$ cat config.mk
export PLATFORM = asap7
export DESIGN_NAME = lsu_mem_master_flat
export DESIGN_NICKNAME = d
export VERILOG_FILES = /design/src/rtl/lsu_mem_master_if.sv /design/src/rtl/lsu_mem_master.sv /design/src/flat_wrapper.sv
export SDC_FILE = /design/constraint.sdc
export NUM_CORES = 1
export LEC_CHECK = 0
export CELL_PAD_IN_SITES_DETAIL_PLACEMENT = 0
export CELL_PAD_IN_SITES_GLOBAL_PLACEMENT = 1
export CORE_UTILIZATION = 50
export CORNER = BC
export DETAILED_ROUTE_END_ITERATION = 8
export DONT_BUFFER_PORTS = 1
export HOLD_SLACK_MARGIN = 2.0
export PLACE_DENSITY_LB_ADDON = 0.1
export SYNTH_ARGS = -nofsm -noshare
export SYNTH_HDL_FRONTEND = slang
export SYNTH_SLANG_ARGS = --single-unit
$ cat constraint.sdc
# times in ps, capacitances in fF
create_clock -name clk -period 341 [get_ports clk]
set_clock_uncertainty 15 [all_clocks]
set_input_delay 17.05 -clock clk [delete_from_list [all_inputs] [get_ports clk]]
set_output_delay 17.05 -clock clk [all_outputs]
set_load 3 [all_outputs]
$ cat src/rtl/lsu_mem_master_if.sv
// -----------------------------------------------------------------------------
// lsu_mem_master_if
//
// Bundles the request, response and data-memory signals of the load/store
// initiator.
//   master modport : the lsu_mem_master side (drives req_ready, resp_*, mem_*
//                    strobes/addresses/write data; samples req_* and
//                    mem_read_data)
//   slave modport  : the pipeline + memory side (the opposite directions)
//
// Request  : req_valid, req_ready, req_we, req_funct3, req_addr, req_wdata, req_rd
// Response : resp_valid, resp_data, resp_rd, resp_err
// Memory   : mem_read_ready, mem_read_address, mem_read_data,
//            mem_write_ready, mem_write_address, mem_write_data, mem_write_byte
// -----------------------------------------------------------------------------
interface lsu_mem_master_if;
   logic        req_valid;
   logic        req_ready;
   logic        req_we;
   logic [2:0]  req_funct3;
   logic [31:0] req_addr;
   logic [31:0] req_wdata;
   logic [4:0]  req_rd;

   logic        resp_valid;
   logic [31:0] resp_data;
   logic [4:0]  resp_rd;
   logic        resp_err;

   logic        mem_read_ready;
   logic [29:0] mem_read_address;
   logic [31:0] mem_read_data;
   logic        mem_write_ready;
   logic [29:0] mem_write_address;
   logic [31:0] mem_write_data;
   logic [3:0]  mem_write_byte;

   modport master (
      input  req_valid, req_we, req_funct3, req_addr, req_wdata, req_rd,
      input  mem_read_data,
      output req_ready,
      output resp_valid, resp_data, resp_rd, resp_err,
      output mem_read_ready, mem_read_address,
      output mem_write_ready, mem_write_address, mem_write_data, mem_write_byte
   );

   modport slave (
      output req_valid, req_we, req_funct3, req_addr, req_wdata, req_rd,
      output mem_read_data,
      input  req_ready,
      input  resp_valid, resp_data, resp_rd, resp_err,
      input  mem_read_ready, mem_read_address,
      input  mem_write_ready, mem_write_address, mem_write_data, mem_write_byte
   );
endinterface

$ cat src/rtl/lsu_mem_master.sv
// -----------------------------------------------------------------------------
// lsu_mem_master
//
// Load/store initiator for the memory stage. Accepts one RV32I load or store
// at a time and drives a word-addressed, byte-enabled, synchronous-read RAM.
// Stores: one write-strobe cycle with byte enables and lane-replicated data,
// completed in the same cycle. Loads: one read-strobe cycle, LOAD_LATENCY wait
// cycles, then the extracted and extended word is returned with its tag.
//
// Ports
//   clk   : clock, all logic on posedge
//   reset : synchronous, active-high
//   bus   : lsu_mem_master_if.master (request / response / memory signals)
//
// Parameters
//   LOAD_LATENCY : cycles from the read-strobe cycle to valid read data (1-4)
//
// Build option
//   MISALIGN_TRAP_EN : when defined, misaligned halfword/word requests issue
//                      no strobe and complete next cycle with resp_err=1 and
//                      resp_data = faulting address. When undefined the low
//                      address bits are ignored for those sizes and
//                      resp_err is tied to 0.
// -----------------------------------------------------------------------------
module lsu_mem_master #(
   parameter int unsigned LOAD_LATENCY = 1
) (
   input logic              clk,
   input logic              reset,
   lsu_mem_master_if.master bus
);

   typedef enum logic [2:0] {
      IDLE,
      STORE,
      ISSUE,
      WAIT,
      RESP
   } state_t;

   // The counter is loaded when leaving ISSUE and WAIT ends when it reads 0,
   // so WAIT lasts exactly LOAD_LATENCY cycles.
   localparam logic [1:0] CNT_INIT = 2'(LOAD_LATENCY - 1);

   state_t      state_q;
   logic [1:0]  cnt_q;

   // Fields latched on accept
   logic [2:0]  f3_q;
   logic [1:0]  lane_q;
   logic [4:0]  rd_q;
   logic [29:0] addr_q;

   // Registered outputs
   logic        req_ready_q;
   logic        resp_valid_q;
   logic [31:0] resp_data_q;
   logic [4:0]  resp_rd_q;
   logic        rd_stb_q;
   logic        wr_stb_q;
   logic [31:0] wdata_q;
   logic [3:0]  wbyte_q;

   // Combinational helpers
   logic [3:0]  st_byte;
   logic [31:0] st_data;
   logic [7:0]  ld_byte;
   logic [15:0] ld_half;
   logic [31:0] ld_result;

   // ---------------------------------------------------------------------------
   // Store byte enables and lane-replicated data from the incoming request.
   // funct3[1:0]=3 falls into the word case.
   // ---------------------------------------------------------------------------
   always_comb begin
      // NOTE: every variable written here gets a default first, so no path
      // leaves it unassigned and no latch is inferred.
      st_byte = 4'hF;
      st_data = bus.req_wdata;
      case (bus.req_funct3[1:0])
         2'd0: begin
            st_byte = 4'b0001 << bus.req_addr[1:0];
            st_data = {4{bus.req_wdata[7:0]}};
         end
         2'd1: begin
            // addr[0] is dropped: the halfword lane is forced aligned
            st_byte = 4'b0011 << {bus.req_addr[1], 1'b0};
            st_data = {2{bus.req_wdata[15:0]}};
         end
         default: ;
      endcase
   end

   // ---------------------------------------------------------------------------
   // Load extraction from the read word using the latched lane and funct3.
   // funct3[2] selects zero extension; funct3[1:0] of 2 or 3 is a full word.
   // ---------------------------------------------------------------------------
   always_comb begin
      ld_byte   = bus.mem_read_data[7:0];
      ld_half   = lane_q[1] ? bus.mem_read_data[31:16] : bus.mem_read_data[15:0];
      ld_result = bus.mem_read_data;
      case (lane_q)
         2'd0: ld_byte = bus.mem_read_data[7:0];
         2'd1: ld_byte = bus.mem_read_data[15:8];
         2'd2: ld_byte = bus.mem_read_data[23:16];
         2'd3: ld_byte = bus.mem_read_data[31:24];
      endcase
      case (f3_q[1:0])
         2'd0: ld_result = f3_q[2] ? {24'h0, ld_byte} : {{24{ld_byte[7]}}, ld_byte};
         2'd1: ld_result = f3_q[2] ? {16'h0, ld_half} : {{16{ld_half[15]}}, ld_half};
         default: ld_result = bus.mem_read_data;
      endcase
   end

`ifdef MISALIGN_TRAP_EN
   logic misaligned;
   logic resp_err_q;

   always_comb begin
      misaligned = 1'b0;
      case (bus.req_funct3[1:0])
         2'd0:    misaligned = 1'b0;
         2'd1:    misaligned = bus.req_addr[0];
         default: misaligned = |bus.req_addr[1:0];
      endcase
   end

   assign bus.resp_err = resp_err_q;
`else
   assign bus.resp_err = 1'b0;
`endif

   // ---------------------------------------------------------------------------
   // Control FSM with registered outputs
   // ---------------------------------------------------------------------------
   always_ff @(posedge clk) begin
      // NOTE: all state here uses non-blocking assignments so every register
      // samples pre-edge values regardless of statement order.
      if (reset) begin
         state_q      <= IDLE;
         cnt_q        <= '0;
         f3_q         <= '0;
         lane_q       <= '0;
         rd_q         <= '0;
         addr_q       <= '0;
         req_ready_q  <= 1'b0;
         resp_valid_q <= 1'b0;
         resp_data_q  <= '0;
         resp_rd_q    <= '0;
         rd_stb_q     <= 1'b0;
         wr_stb_q     <= 1'b0;
         wdata_q      <= '0;
         wbyte_q      <= '0;
`ifdef MISALIGN_TRAP_EN
         resp_err_q   <= 1'b0;
`endif
      end else begin
         case (state_q)
            IDLE: begin
               if (bus.req_valid && req_ready_q) begin
                  req_ready_q <= 1'b0;
                  f3_q        <= bus.req_funct3;
                  lane_q      <= bus.req_addr[1:0];
                  rd_q        <= bus.req_rd;
                  addr_q      <= bus.req_addr[31:2];
`ifdef MISALIGN_TRAP_EN
                  if (misaligned) begin
                     // Complete next cycle with the fault, no memory access
                     state_q      <= RESP;
                     resp_valid_q <= 1'b1;
                     resp_err_q   <= 1'b1;
                     resp_data_q  <= bus.req_addr;
                     resp_rd_q    <= bus.req_rd;
                  end else
`endif
                  if (bus.req_we) begin
                     // A store completes in its strobe cycle
                     state_q      <= STORE;
                     wr_stb_q     <= 1'b1;
                     wdata_q      <= st_data;
                     wbyte_q      <= st_byte;
                     resp_valid_q <= 1'b1;
                     resp_data_q  <= '0;
                     resp_rd_q    <= '0;
                  end else begin
                     state_q  <= ISSUE;
                     rd_stb_q <= 1'b1;
                  end
               end else begin
                  // Also covers the first cycle out of reset
                  req_ready_q <= 1'b1;
               end
            end

            STORE: begin
               wr_stb_q     <= 1'b0;
               resp_valid_q <= 1'b0;
               req_ready_q  <= 1'b1;
               state_q      <= IDLE;
            end

            ISSUE: begin
               rd_stb_q <= 1'b0;
               cnt_q    <= CNT_INIT;
               state_q  <= WAIT;
            end

            WAIT: begin
               if (cnt_q == 2'd0) begin
                  // Read data is valid in this last WAIT cycle
                  resp_data_q  <= ld_result;
                  resp_rd_q    <= rd_q;
                  resp_valid_q <= 1'b1;
                  state_q      <= RESP;
               end else begin
                  cnt_q <= cnt_q - 2'd1;
               end
            end

            RESP: begin
               resp_valid_q <= 1'b0;
               resp_data_q  <= '0;
               resp_rd_q    <= '0;
`ifdef MISALIGN_TRAP_EN
               resp_err_q   <= 1'b0;
`endif
               req_ready_q  <= 1'b1;
               state_q      <= IDLE;
            end

            default: begin
               state_q <= IDLE;
            end
         endcase
      end
   end

   // Both addresses come from one latched register and hold between requests
   assign bus.req_ready         = req_ready_q;
   assign bus.resp_valid        = resp_valid_q;
   assign bus.resp_data         = resp_data_q;
   assign bus.resp_rd           = resp_rd_q;
   assign bus.mem_read_ready    = rd_stb_q;
   assign bus.mem_read_address  = addr_q;
   assign bus.mem_write_ready   = wr_stb_q;
   assign bus.mem_write_address = addr_q;
   assign bus.mem_write_data    = wdata_q;
   assign bus.mem_write_byte    = wbyte_q;

endmodule

$ cat src/flat_wrapper.sv
// flat-port wrapper written by rule: the top's interface ports become plain ports
module lsu_mem_master_flat 
#(
   parameter int unsigned LOAD_LATENCY = 1
)
  (clk, reset, bus_req_valid, bus_req_we, bus_req_funct3, bus_req_addr, bus_req_wdata, bus_req_rd, bus_mem_read_data, bus_req_ready, bus_resp_valid, bus_resp_data, bus_resp_rd, bus_resp_err, bus_mem_read_ready, bus_mem_read_address, bus_mem_write_ready, bus_mem_write_address, bus_mem_write_data, bus_mem_write_byte);
  lsu_mem_master_if bus_i ();
  input logic clk;
  input logic reset;
  input wire logic [$bits(bus_i.req_valid)-1:0] bus_req_valid;
  input wire logic [$bits(bus_i.req_we)-1:0] bus_req_we;
  input wire logic [$bits(bus_i.req_funct3)-1:0] bus_req_funct3;
  input wire logic [$bits(bus_i.req_addr)-1:0] bus_req_addr;
  input wire logic [$bits(bus_i.req_wdata)-1:0] bus_req_wdata;
  input wire logic [$bits(bus_i.req_rd)-1:0] bus_req_rd;
  input wire logic [$bits(bus_i.mem_read_data)-1:0] bus_mem_read_data;
  output wire logic [$bits(bus_i.req_ready)-1:0] bus_req_ready;
  output wire logic [$bits(bus_i.resp_valid)-1:0] bus_resp_valid;
  output wire logic [$bits(bus_i.resp_data)-1:0] bus_resp_data;
  output wire logic [$bits(bus_i.resp_rd)-1:0] bus_resp_rd;
  output wire logic [$bits(bus_i.resp_err)-1:0] bus_resp_err;
  output wire logic [$bits(bus_i.mem_read_ready)-1:0] bus_mem_read_ready;
  output wire logic [$bits(bus_i.mem_read_address)-1:0] bus_mem_read_address;
  output wire logic [$bits(bus_i.mem_write_ready)-1:0] bus_mem_write_ready;
  output wire logic [$bits(bus_i.mem_write_address)-1:0] bus_mem_write_address;
  output wire logic [$bits(bus_i.mem_write_data)-1:0] bus_mem_write_data;
  output wire logic [$bits(bus_i.mem_write_byte)-1:0] bus_mem_write_byte;
  assign bus_i.req_valid = bus_req_valid;
  assign bus_i.req_we = bus_req_we;
  assign bus_i.req_funct3 = bus_req_funct3;
  assign bus_i.req_addr = bus_req_addr;
  assign bus_i.req_wdata = bus_req_wdata;
  assign bus_i.req_rd = bus_req_rd;
  assign bus_i.mem_read_data = bus_mem_read_data;
  assign bus_req_ready = bus_i.req_ready;
  assign bus_resp_valid = bus_i.resp_valid;
  assign bus_resp_data = bus_i.resp_data;
  assign bus_resp_rd = bus_i.resp_rd;
  assign bus_resp_err = bus_i.resp_err;
  assign bus_mem_read_ready = bus_i.mem_read_ready;
  assign bus_mem_read_address = bus_i.mem_read_address;
  assign bus_mem_write_ready = bus_i.mem_write_ready;
  assign bus_mem_write_address = bus_i.mem_write_address;
  assign bus_mem_write_data = bus_i.mem_write_data;
  assign bus_mem_write_byte = bus_i.mem_write_byte;
  lsu_mem_master #(.LOAD_LATENCY(LOAD_LATENCY)) u_core (.clk(clk), .reset(reset), .bus(bus_i));
endmodule
== After elaboration in Yosys (flattened, before gate mapping) ==
Index checks and enable logic that the tools add are counted.

* Flip-flop bits (word level): 122
* Input port bits: 108
* Word-level logic and storage cells: 83

* $add $sub $neg: 1
* Eq/ne operators: 14
* Shift operators: 2
* Mux-type cells: 31
* Reduce and logical (&&, ||, !) cells: 21

{| class="wikitable"
|+ Operators by type and width
! cell !! number
|-
| $mux W32 || 5
|-
| $pmux W32 S2 || 2
|-
| $pmux W32 S3 || 1
|-
| $pmux W8 S4 || 1
|-
| $mux W16 || 1
|-
| $mux W5 || 3
|-
| $pmux W5 S3 || 1
|-
| $pmux W3 S3 || 1
|-
| $reduce_and A3 Y1 || 3
|-
| $logic_not A2 Y1 || 4
|-
| $pmux W4 S2 || 1
|-
| $reduce_and A4 Y1 || 2
|-
| $reduce_bool A2 Y1 || 4
|-
| $eq A2 B1 Y1 const B || 3
|-
| $eq A3 B2 Y1 const B || 2
|-
| $mux W1 || 6
|-
| $mux W3 || 2
|-
| $ne A2 B2 Y1 const B || 3
|-
| $pmux W1 S2 || 3
|-
| $reduce_and A2 Y1 || 3
|-
| $reduce_bool A3 Y1 || 2
|-
| $eq A2 B2 Y1 const B || 2
|-
| $mux W2 || 2
|-
| $ne A2 B1 Y1 const B || 2
|-
| 10 further kinds || 10
|}

== Logic depth before layout (Yosys ltp) ==
Gate-level depths: netlist of run 1.

* Depth in word-level cells: 6
* Mapped depth: 7

== Worst setup path after synthesis of run 1 ==
Ideal clock, no wire load.

* Path kind: reg2reg
* Start: reg u_core.f3_q[0]
* End: reg u_core.resp_data_q[10], in the netlist u_core.bus.resp_data[10]
* Library setup time: 9.4 ps
* Data arrival time: 177.4 ps
* Data required time: 316.6 ps
* Slack: 139.1 ps
* Stages on the path, launching flop included: 7
* Path buffers: 1
* Path through: DFFHQNx1 INVx1 NOR2x1 AO32x1 BUFx6f AO222x2 AO32x1

* Word-level cells in the longest chain between the ends: 4
* Elaborated cells between the ends (all ways): 5
* Classes of those cells: eq/ne (1); mux (3); reduce/logical (1)

{| class="wikitable"
|+ Ends and longest elaborated chain
! item !! line !! RTL
|-
| start: declaration || lsu_mem_master.sv:49 || <nowiki>logic [2:0] f3_q;</nowiki>
|-
| start signal: assignment || lsu_mem_master.sv:162 || <nowiki>f3_q <= bus.req_funct3;</nowiki>
|-
| $eq A2 B1 Y1 / $logic_not A2 Y1 (equally long branches) || lsu_mem_master.sv:108 || <nowiki>case (f3_q[1:0])</nowiki>
|-
| $pmux W32 S2 (*) || lsu_mem_master.sv:108 ||
|-
| $mux W32 (*) || lsu_mem_master.sv:209 || <nowiki>if (cnt_q == 2'd0) begin</nowiki>
|-
| $pmux W32 S3 (*) || lsu_mem_master.sv:158 || <nowiki>case (state_q)</nowiki>
|-
| end signal: assignment || lsu_mem_master.sv:211 || <nowiki>resp_data_q <= ld_result;</nowiki>
|-
| end: declaration || lsu_mem_master.sv:57 || <nowiki>logic [31:0] resp_data_q;</nowiki>
|}

Every way passes the cells marked *; elsewhere a longest branch is shown, timed or not. The select of a mux whose other input is x is not followed.
A chain may end at the register's enable or synchronous reset.

== Worst setup path in the final report of run 1 ==
* Start: reg u_core.state_q[1]
* End: reg u_core.addr_q[1], in the netlist u_core.bus.mem_read_address[1]

* Word-level cells in the longest chain between the ends: 2

{| class="wikitable"
|+ Ends and longest elaborated chain
! item !! line !! RTL
|-
| start: declaration || lsu_mem_master.sv:45 || <nowiki>state_t state_q;</nowiki>
|-
| start signal: assignment || lsu_mem_master.sv:140 || <nowiki>state_q <= IDLE;</nowiki>
|-
| start signal: assignment || lsu_mem_master.sv:178 || <nowiki>state_q <= STORE;</nowiki>
|-
| start signal: assignment || lsu_mem_master.sv:186 || <nowiki>state_q <= ISSUE;</nowiki>
|-
| $logic_not A3 Y1 || lsu_mem_master.sv:158 ||
|-
| $reduce_and A2 Y1 (no source line) || -- ||
|-
| end signal: assignment || lsu_mem_master.sv:165 || <nowiki>addr_q <= bus.req_addr[31:2];</nowiki>
|-
| end: declaration || lsu_mem_master.sv:52 || <nowiki>logic [29:0] addr_q;</nowiki>
|}

No other way between the ends.

==> impl_results.md, run 1 <==
* # resized after CTS at 0
* Post-synth cell types at 28
* Tmin final at 292.0 ps
* Area growth from synthesis to layout at 33.20%
* Synth Register Bits at 122
* Fmax at 3424 MHz
* Worst setup path category: reg -> reg
* Worst-skew pair later-pin latency at 64 ps
* DRT iter0 DRCs at 214
* Starting Density at 51.19%
* Pwr Density at 19340 mW/mm^2
* Critical path endpoint category: flop
* Full die area at 239.2 um^2
* HP Start: bus_mem_read_data[29]
* IO Count at 246
* Core area at 177.2 um^2
* Hold Path Class: in -> reg
* LEAKAGE at 0.08047 uW
* WP data arrival at 331 ps
* Die W at 15.47 um
* Final Hold Fails at 25
* Post-layout util at 68.18%
* Share of layout cells above drive strength 1 at 56.64%
* Via count at 8090
* Clock Path Buffers at 2
* Fin nets at 1165
* CTS clock-pin slew for the worst setup and hold paths at 12 ps
* R2R Path Start: u_core.state_q[1]
* Gr usage total at 10.77%
* Synthesized area at 90.69 um^2
* Startpoint Class: flop
* CTS HTree Levels at 4
* Slew margin rel. at 50.41%
* CP Max Fanout at 63
* Vias in the first global route at 6663
* Final setup viols at 0
* Sequential share of the synthesized area at 39.23%
* CTS tree: done
* Least-Margin Pin Slew at 158.7 ps
* Total wire length at 2398 um
* Input/output buffers at 0
* Routed len/inst at 2.053 um
* Routed wl M3 at 1153 um
* DP HPWL at 1495 um
* Worst Path Required at 380 ps
* Setup TNS at 0 ps
* DRC Markers at 0
* Synth warnings at 1
* Violated checks: hold timing
* Std-Cell Rows at 49
* Cells after Synth at 755
* DRT antenna net count at 0
* Max cap viols at 0
* Vias per cell at 6.926
* First-pass GRT wire length at 3337 um
* CTS root buf: BUFx4
* GRT overflow at 0
* Crit share post-route at 85.64%
* Chip height at 15.47 um
* Peak supply drop at 6034 uV
* M2 wire length at 847 um
* Avg Inst Size Synth at 0.1201 um^2
* Outcome: finished, violations left
* Unrepaired setup endpoints after global routing: false
* Slew Limit Fails at 0
* Largest net degree at the start of global routing at 70
* DR WL M4 at 267 um
* Drt pass-1 iters at 4
* Critical path origin: u_core.state_q[1]
* Inserted Diodes at 0
* Cts bufs inserted at 17
* Routability cong. at 0.5736
* Smallest hold slack at -21.89 ps
* Syn Nets at 863
* Clock sinks at 122
==> routing by layer <==
metal | track usage (%) | part of all wire, % | vias to the layer above
M2 | 23.32 | 35 | 4226
M3 | 19.79 | 48 | 578
M6 | 0 | 0 | 0
M5 | 4.304 | 5.4 | 0
M4 | 5.706 | 11 | 163
M1 | - | - | 3123
M7 | 0 | 0 | -
==> layout make-up <==
type	count	area, um^2
Clock buffer	30	6.751
Clock inverter	2	0.1895
Fill cell	908	56.38
Inverter	133	5.847
Multi-Input combinational cell	414	42.52
Sequential cell	122	35.58
Tap cell	98	2.858
Tie cell	1	0.04374
Timing Repair Buffer	368	27.02
==> cells in the final DEF, fill, tap and decap left out, types with 7 or more instances in the layout <==
cell type,instances
AO221x1,8
OA21x2,24
AO21x1,43
OR2x2,11
BUFx2,359
NAND2x1,67
BUFx10,16
AND3x1,7
DFFHQNx1,122
OR3x1,32
INVx1,131
OA211x2,98
AOI21x1,9
AO32x1,18
BUFx3,8
AO22x1,14
AND2x2,61
AO222x2,7
==> power by group <==
| part | switching [uW] | total [uW] | internal, uW |
|---|---|---|---|
| logic | 406 | 791 | 385 |
| clock network | 241 | 803 | 563 |
| registers | 59.7 | 741 | 681 |
| total | 707 | 2340 | 1630 |
==> worst max-delay path: stages (launching register included) <==
cell and delay (ps):
DFFHQNx1 65, NAND2x1 14, OR4x2 40, BUFx3 54, NAND2x1 24, OA211x2 24
BUFx2 14, BUFx2 12
==> metrics by stage <==
step | setup WS [ps] | area [um^2] | power [uW] | instances
2_1_floorplan | 139.1 | 90.69 | 1355 | 755
3_3_place_gp | 77.83 | 87.68 | 1344 | 777
3_5_place_dp | 73.05 | 87.68 | 1351 | 777
4_1_cts | 68.17 | 106.5 | 2241 | 972
5_1_grt | 43.11 | 120.8 | 2394 | 1168
6_report | 48.96 | 120.8 | 2336 | 1168
==> path summary, 6_finish.rpt <==
kind,to,cells after the start,slack [ps]
worst min-delay path,u_core.bus.resp_data[29],3,-22
worst max-delay path,u_core.bus.mem_read_address[1],7,49
worst max register to register,u_core.bus.mem_read_address[1],7,49
worst min register to register,u_core.cnt_q[1],2,31
==> state kept, by name (all words and copies together), names as in the netlist <==
| register | flops |
|---|---|
| u_core.bus.mem_read_address | 30 |
| u_core.bus.mem_read_ready | 1 |
| u_core.bus.mem_write_byte | 4 |
| u_core.bus.mem_write_data | 32 |
| u_core.bus.mem_write_ready | 1 |
| u_core.bus.req_ready | 1 |
| u_core.bus.resp_data | 32 |
| u_core.bus.resp_rd | 5 |
| u_core.bus.resp_valid | 1 |
| u_core.cnt_q | 2 |
| u_core.f3_q | 3 |
| u_core.lane_q | 2 |
| u_core.rd_q | 5 |
| u_core.state_q | 3 |
==> kinds of logic after synthesis <==
kind of cell,Yosys count,synth area share [%]
AND/OR/NAND/NOR,185,17.94
buffers and inverters,218,13.86
other,1,0.04823
AO/OA/AOI/OAI,228,28.75
XOR/XNOR,1,0.1768
flip-flops,122,39.23
==> cells in the mapped netlist, drive strengths merged <==
| master | instances | area share, % |
|---|---|---|
| DFFHQN | 122 | 39 |
| AO21 | 43 | 4.1 |
| BUF | 85 | 7.4 |
| OR3 | 32 | 3.1 |
| INV | 133 | 6.4 |
| OA211 | 98 | 13 |
| OA21 | 24 | 2.7 |
| NAND2 | 67 | 6.5 |
| AO221 | 8 | 1.3 |
| AO22 | 14 | 2.0 |
| OR2 | 11 | 1.1 |
| XNOR2 | 1 | 0.18 |
| AO222 | 7 | 1.4 |
| OAI22 | 5 | 0.80 |
| AOI221 | 1 | 0.23 |
| AND3 | 7 | 0.68 |
| NOR2 | 5 | 0.55 |
| AOI21 | 9 | 1.2 |
| AO32 | 18 | 2.3 |
| TIELO | 1 | 0.048 |
| OR4 | 2 | 0.23 |
| OAI21 | 1 | 0.13 |
| AND2 | 61 | 5.9 |
==> what timing repair did <==
item	in CTS	in global routing
setup buffers	0	0
endpoints found under the hold margin	119	106
hold buffers	163	196
Power figures use the tool's default switching activity.
==> run 2: changes to the inputs <==
--- a/config.mk
+++ b/config.mk
@@ -5,14 +5,12 @@
 export SDC_FILE = /design/constraint.sdc
 export NUM_CORES = 1
 export LEC_CHECK = 0
-export CELL_PAD_IN_SITES_DETAIL_PLACEMENT = 0
-export CELL_PAD_IN_SITES_GLOBAL_PLACEMENT = 1
 export CORE_UTILIZATION = 50
 export CORNER = BC
 export DETAILED_ROUTE_END_ITERATION = 8
 export DONT_BUFFER_PORTS = 1
 export HOLD_SLACK_MARGIN = 2.0
-export PLACE_DENSITY_LB_ADDON = 0.1
+export PLACE_DENSITY = 0.68
 export SYNTH_ARGS = -nofsm -noshare
 export SYNTH_HDL_FRONTEND = slang
 export SYNTH_SLANG_ARGS = --single-unit
==> run 2 against run 1 <==
  * The run still ends with hold timing unresolved
  * Routed wire length is 1.8% lower
  * Combinational power hardly changed
  * Core utilization is 0.58 points lower
  * Non-clock buffer count is 1 lower
  * Clock power is 13% lower
  * Count of clock-buffer cells in the layout stayed put
  * Via count is 0.19% lower
  * Sequential cell count stayed put
  * First-iteration DRC count is 37% higher
  * Sequential power hardly changed
  * Power is 4.2% lower
  * Die area stayed put
  * Highest routed layer unchanged
==> impl_results.md, run 2 (synthesis results as in run 1) <==
* Drt pass-1 iters at 4 (unchanged)
* Vias in the first global route at 6690 (+0.41%)
* IO Count at 246 (unchanged)
* Via count at 8075 (-0.19%)
* Full die area at 239.2 um^2 (unchanged)
* LEAKAGE at 0.07919 uW (-1.6%)
* Reg2Reg Setup Slack at 62 ps (+13 ps)
* Unrepaired setup endpoints after global routing: false
* Most frequent cells in the layout: 360 x BUFx2, 131 x INVx1, 122 x DFFHQNx1, 98 x OA211x2, 67 x NAND2x1
* Least-Margin Pin Slew at 163.8 ps (+5.160 ps)
* DRT antenna net count at 0 (unchanged)
* Pwr Density at 18680 mW/mm^2 (-3.4%)
* CTS clock-pin slew for the worst setup and hold paths at 11 ps (about the same)
* Worst setup margin at 61.72 ps (+12.76 ps)
* Setup TNS at 0 ps (unchanged)
* Final setup viols at 0 (unchanged)
* DRT iter0 DRCs at 294 (+37%)
* Clock Path Buffers at 2 (unchanged)
* Cts bufs inserted at 17 (unchanged)
* Gr usage total at 10.54% (-0.23 points)
* Clock sinks at 122 (unchanged)
* Fmax at 3581 MHz (+4.6%)
* R2R Path Start: u_core.state_q[1]
* Worst-skew pair later-pin latency at 61 ps (-4 ps)
* Slew Limit Fails at 0 (unchanged)
* Post-place setup slack at 90.08 ps (+17.04 ps)
* Final Hold Fails at 27 (+8.0%)
* WP data arrival at 319 ps (-12 ps)
* Outcome: finished, violations left
* Smallest hold slack at -19.63 ps (+2.257 ps)
* Chip height at 15.47 um (unchanged)
* Startpoint Class: flop
* First-pass GRT wire length at 3264 um (-2.2%)
* DRC Markers at 0 (unchanged)
* Die W at 15.47 um (unchanged)
* Critical path endpoint category: flop
* Core area at 177.2 um^2 (unchanged)
* Peak supply drop at 5988 uV (-0.76%)
* Hold Path Class: in -> reg
* Share of layout cells above drive strength 1 at 56.55% (-0.081 points)
* Vias per cell at 6.925 (about the same)
* Critical path origin: u_core.state_q[1]
* CTS HTree Levels at 4 (unchanged)
* CTS root buf: BUFx4
* Max cap viols at 0 (unchanged)
* Worst Path Required at 381 ps (about the same)
* # resized after CTS at 0 (unchanged)
* Critical Path Sink: u_core.bus.mem_write_data[5]
* Violated checks: hold timing
* Area growth from synthesis to layout at 32.06%
* DP HPWL at 1444 um (-3.4%)
* GRT overflow at 0 (unchanged)
* Most common cell after layout, fill and taps aside: BUFx2
* Slew margin rel. at 48.80% (-1.6 points)
* Std-Cell Rows at 49 (unchanged)
* Inserted Diodes at 0 (unchanged)
* Tmin final at 279.3 ps (-12.76 ps)
* Crit share post-route at 81.90% (-3.7 points)
* Routability cong. at 0.5584 (-2.6%)
* RR Endpoint: u_core.bus.mem_write_data[5]
* Worst setup path category: reg -> reg
* Largest net degree at the start of global routing at 68 (-2.9%)
* R2R depth at 7 (unchanged)
* Fin nets at 1164 (-0.086%)
* Routed len/inst at 2.021 um (-1.6%)
* CTS tree: done
* Input/output buffers at 0 (unchanged)
* Starting Density at 51.19% (unchanged)
* Total wire length at 2356 um (-1.8%)
* CP Max Fanout at 52 (-17%)
-- run 2: repair_timing --
item	in CTS	in global routing
hold buffers	162	196
setup buffers	0	0
endpoints found under the hold margin	119	103
-- run 2: report_power, final --
part           switching [uW]  total [uW]  leakage (uW)  internal (uW)
registers                60.3         742        0.0200            681
clock network             226         702       0.00560            476
logic                     406         793        0.0536            386
total                     693        2240        0.0792           1540
-- run 2: worst min-delay path by stage --
stage	startpoint	end	slack, ps	cells after the start
floorplan	bus_req_addr[2]	u_core.bus.mem_read_address[0]	13	1
global placement	reset	u_core.bus.resp_data[0]	-2	1
detailed placement	reset	u_core.bus.resp_data[1]	-2	1
CTS	bus_req_wdata[7]	u_core.bus.mem_write_data[7]	-37	2
global route	bus_req_wdata[14]	u_core.bus.mem_write_data[14]	-22	3
finish	bus_req_wdata[24]	u_core.bus.mem_write_data[24]	-20	3
-- run 2: worst max-delay path, stage by stage (launching register included) --
cell and delay [ps]:
DFFHQNx1 64, NAND2x1 15, OR4x2 40, BUFx3 38
OR3x1 31, BUFx2 14, OA211x2 24, BUFx2 15
-- run 2: final cells by class --
class | instances | area [um^2]
fill | 849 | 57.42
multi-input combinational | 414 | 42.52
sequential | 122 | 35.58
timing repair buffer | 367 | 26.94
clock buffer | 30 | 5.905
inverter | 133 | 5.847
tap | 98 | 2.858
clock inverter | 1 | 0.07290
tie | 1 | 0.04374
-- run 2: through the flow --
stage                     power, uW  hold slack, ps  cells  area (um^2)  util [%]
after CTS                      2138          -36.63    970        105.5     59.53
after floorplan                1355           13.13    755        90.69         -
final                          2237          -19.63   1166        119.8     67.59
after global placement         1337          -1.923    777        87.68     49.49
after detailed placement       1345          -1.551    777        87.68     49.49
after global routing           2293          -21.64   1166        119.8     67.59
-- run 2: per-layer routing --
| metal | vias up | track usage, % | routed length (um) |
|---|---|---|---|
| M7 | - | 0 | 0 |
| M6 | 0 | 0 | 0 |
| M5 | 0 | 3.626 | 111 |
| M4 | 168 | 5.624 | 270 |
| M3 | 608 | 21.03 | 1171 |
| M2 | 4179 | 21.28 | 801 |
| M1 | 3120 | - | - |
==> run 3: changes to the inputs <==
==> constraint.sdc (replaced) <==
# times in ps, capacitances in fF
create_clock -name clk -period 280 [get_ports clk]
set_clock_uncertainty 15 [all_clocks]
set_input_delay 14 -clock clk [delete_from_list [all_inputs] [get_ports clk]]
set_output_delay 14 -clock clk [all_outputs]
set_load 3 [all_outputs]
==> run 3 against run 2 <==
  * Design area grew 1.0%
  * Worst hold slack lost 4.7 ps
  * Die area unchanged
  * Non-clock buffer count grew 7
  * Core utilization is 0.68 points higher
  * Register-to-register slack got worse by 71 ps
  * The flow finishes with violations (hold timing, setup timing)
  * Global-route usage up 0.13 points
  * First-iteration DRC count decreased by 19%
  * Combinational power is 23% higher
  * Via count decreased by 0.66%
  * Count of clock-buffer cells in the layout down 5
==> impl_results.md, run 3 (synthesis results as in run 1) <==
* Outcome: finished, violations left
* Violated checks: hold timing, setup timing
* CTS tree: done
* Via count at 8022 (-0.66%)
* Chip height at 15.47 um (unchanged)
* Starting Density at 51.19% (unchanged)
* Post-CTS setup buffer count at 0 (unchanged)
* R2R depth at 7 (unchanged)
* Input/output buffers at 0 (unchanged)
* Vias per cell at 6.833 (-1.3%)
* Reg2Reg Setup Slack at -9 ps (-71 ps)
* Max cap viols at 0 (unchanged)
* Design area at 121.0 um^2 (+1.0%)
* CTS HTree Levels at 4 (unchanged)
* WP data arrival at 331 ps (+12 ps)
* GRT overflow at 0 (unchanged)
* # resized after CTS at 0 (unchanged)
* Logic gate share of total power at 34.9% (-0.5 points)
* WHS Path Cells at 3 (unchanged)
* Slew margin rel. at 55.44% (+6.6 points)
* Setup TNS at -19.26 ps (-19.26 ps)
* Hold EP: u_core.bus.mem_write_data[30]
* Sequential Power Share at 32.2% (-1.0 points)
* Share of layout cells above drive strength 1 at 56.88% (+0.32 points)
* DRT iter0 DRCs at 239 (-19%)
* Least-Margin Pin Slew at 142.6 ps (-21.25 ps)
* Tmin final at 289.3 ps (+10.07 ps)
* Slew Limit Fails at 0 (unchanged)
* Routed len/inst at 1.997 um (-1.1%)
* Switch Pwr at 882.2 uW (+27%)
* Hold Path Class: in -> reg
* Final setup viols at 3 (+3)
* Area growth from synthesis to layout at 33.39%
* Fin nets at 1171 (+0.60%)
* DRT antenna net count at 0 (unchanged)
* Worst-skew pair later-pin latency at 62 ps (+2 ps)
* Std-Cell Rows at 49 (unchanged)
* Peak supply drop at 6352 uV (+6.1%)
* Die W at 15.47 um (unchanged)
* Clock group share of total power at 32.9% (+1.5 points)
* Worst Path Required at 321 ps (-59 ps)
* Fmax at 3456 MHz (-3.5%)
* Smallest hold slack at -24.35 ps (-4.723 ps)
* HP Start: bus_req_wdata[14]
* Int Pwr at 1916 uW (+24%)
* Cts bufs inserted at 17 (unchanged)
* Clock sinks at 122 (unchanged)
* Unrepaired setup endpoints after global routing: false
* CP Max Fanout at 58 (+12%)
* Core area at 177.2 um^2 (unchanged)
* # hold bufs at CTS at 163 (+0.62%)
* Critical path endpoint category: flop
* Sw Ratio at 31.53% (+0.56 points)
* Final Hold Fails at 43 (+59%)
* Inserted Diodes at 0 (unchanged)
* Crit share post-route at 103.3% (+21 points)
* Total wire length at 2345 um (-0.47%)
* DRC Markers at 0 (unchanged)
* CTS clock-pin slew for the worst setup and hold paths at 13 ps (+2 ps)
* Routability cong. at 0.5802 (+3.9%)
* Most common cell after layout, fill and taps aside: BUFx2
* Worst setup margin at -9.348 ps (-71.07 ps)
* Full die area at 239.2 um^2 (unchanged)
* Worst setup path category: reg -> reg
* IO Count at 246 (unchanged)
* DP HPWL at 1476 um (+2.2%)
* Most frequent cells in the layout: 361 x BUFx2, 131 x INVx1, 122 x DFFHQNx1, 98 x OA211x2, 67 x NAND2x1
* Vias in the first global route at 6728 (+0.57%)
* Gr usage total at 10.67% (+0.13 points)
* RR Endpoint: u_core.bus.mem_read_address[11]
* Startpoint Class: flop
* CTS root buf: BUFx4
* R2R Path Start: u_core.state_q[2]
* Pwr Density at 23130 mW/mm^2 (+24%)
* Clock Path Buffers at 2 (unchanged)
* Largest net degree at the start of global routing at 59 (-13%)
* LEAKAGE at 0.08058 uW (+1.7%)
* Cell Area, Placed at 88.15 um^2 (+0.53%)
* Drt pass-1 iters at 5 (+1)
* First-pass GRT wire length at 3317 um (+1.6%)
[run 3: per-layer routing]
| metal | up-vias | GRT usage (%) | routed length (um) |
|---|---|---|---|
| M2 | 4086 | 21.57 | 787 |
| M5 | 0 | 4.541 | 130 |
| M6 | 0 | 0 | 0 |
| M7 | - | 0 | 0 |
| M1 | 3135 | - | - |
| M4 | 158 | 5.934 | 292 |
| M3 | 643 | 20.45 | 1134 |
[run 3: layout make-up]
cell class / count / area (um^2)
Clock buffer: 25 / 5.817
Clock inverter: 7 / 0.6853
Fill cell: 876 / 56.21
Inverter: 133 / 5.847
Multi-Input combinational cell: 414 / 42.52
Sequential cell: 122 / 35.58
Tap cell: 98 / 2.858
Tie cell: 1 / 0.04374
Timing Repair Buffer: 374 / 27.63
[run 3: worst max-delay path: stages (launching register included)]
cell,delay (ps)
DFFHQNx1,55
INVx1,20
OR4x2,42
BUFx6f,22
OA211x2,48
BUFx2,15
BUFx2,12
BUFx2,13
[run 3: power by group through the flow]
stage               sequential [uW]  clock [uW]  combinational [uW]
CTS                             900         925                 853
floorplan                       899           0                 751
detailed placement              920           0                 726
finish                          901         920                 977
global route                    905         945                1010
global placement                919           0                 717
[run 3: worst max path at each step]
stage | from | end | slack (ps) | cells past startpoint
4_1_cts | u_core.state_q[2] | u_core.bus.mem_write_data[1] | 28 | 7
6_report | u_core.state_q[2] | u_core.bus.mem_read_address[11] | -9 | 7
3_3_place_gp | u_core.state_q[2] | u_core.bus.mem_write_data[17] | 50 | 5
3_5_place_dp | u_core.state_q[2] | u_core.bus.mem_write_data[21] | 47 | 5
5_1_grt | u_core.state_q[2] | u_core.bus.mem_read_address[8] | 3 | 8
2_1_floorplan | u_core.f3_q[0] | u_core.bus.resp_data[10] | 78 | 6
[run 3: per-stage QoR]
step           worst slack [ps]  util (%)  total power (uW)  instances  hold slack [ps]
2_1_floorplan             78.13         -              1650        755            10.08
3_3_place_gp              49.84     49.75              1636        781           -4.912
3_5_place_dp              47.09     49.75              1646        781           -4.786
4_1_cts                   27.57     60.13              2678        976           -40.30
5_1_grt                   2.824     68.28              2864       1174           -26.98
6_report                 -9.348     68.28              2798       1174           -24.35
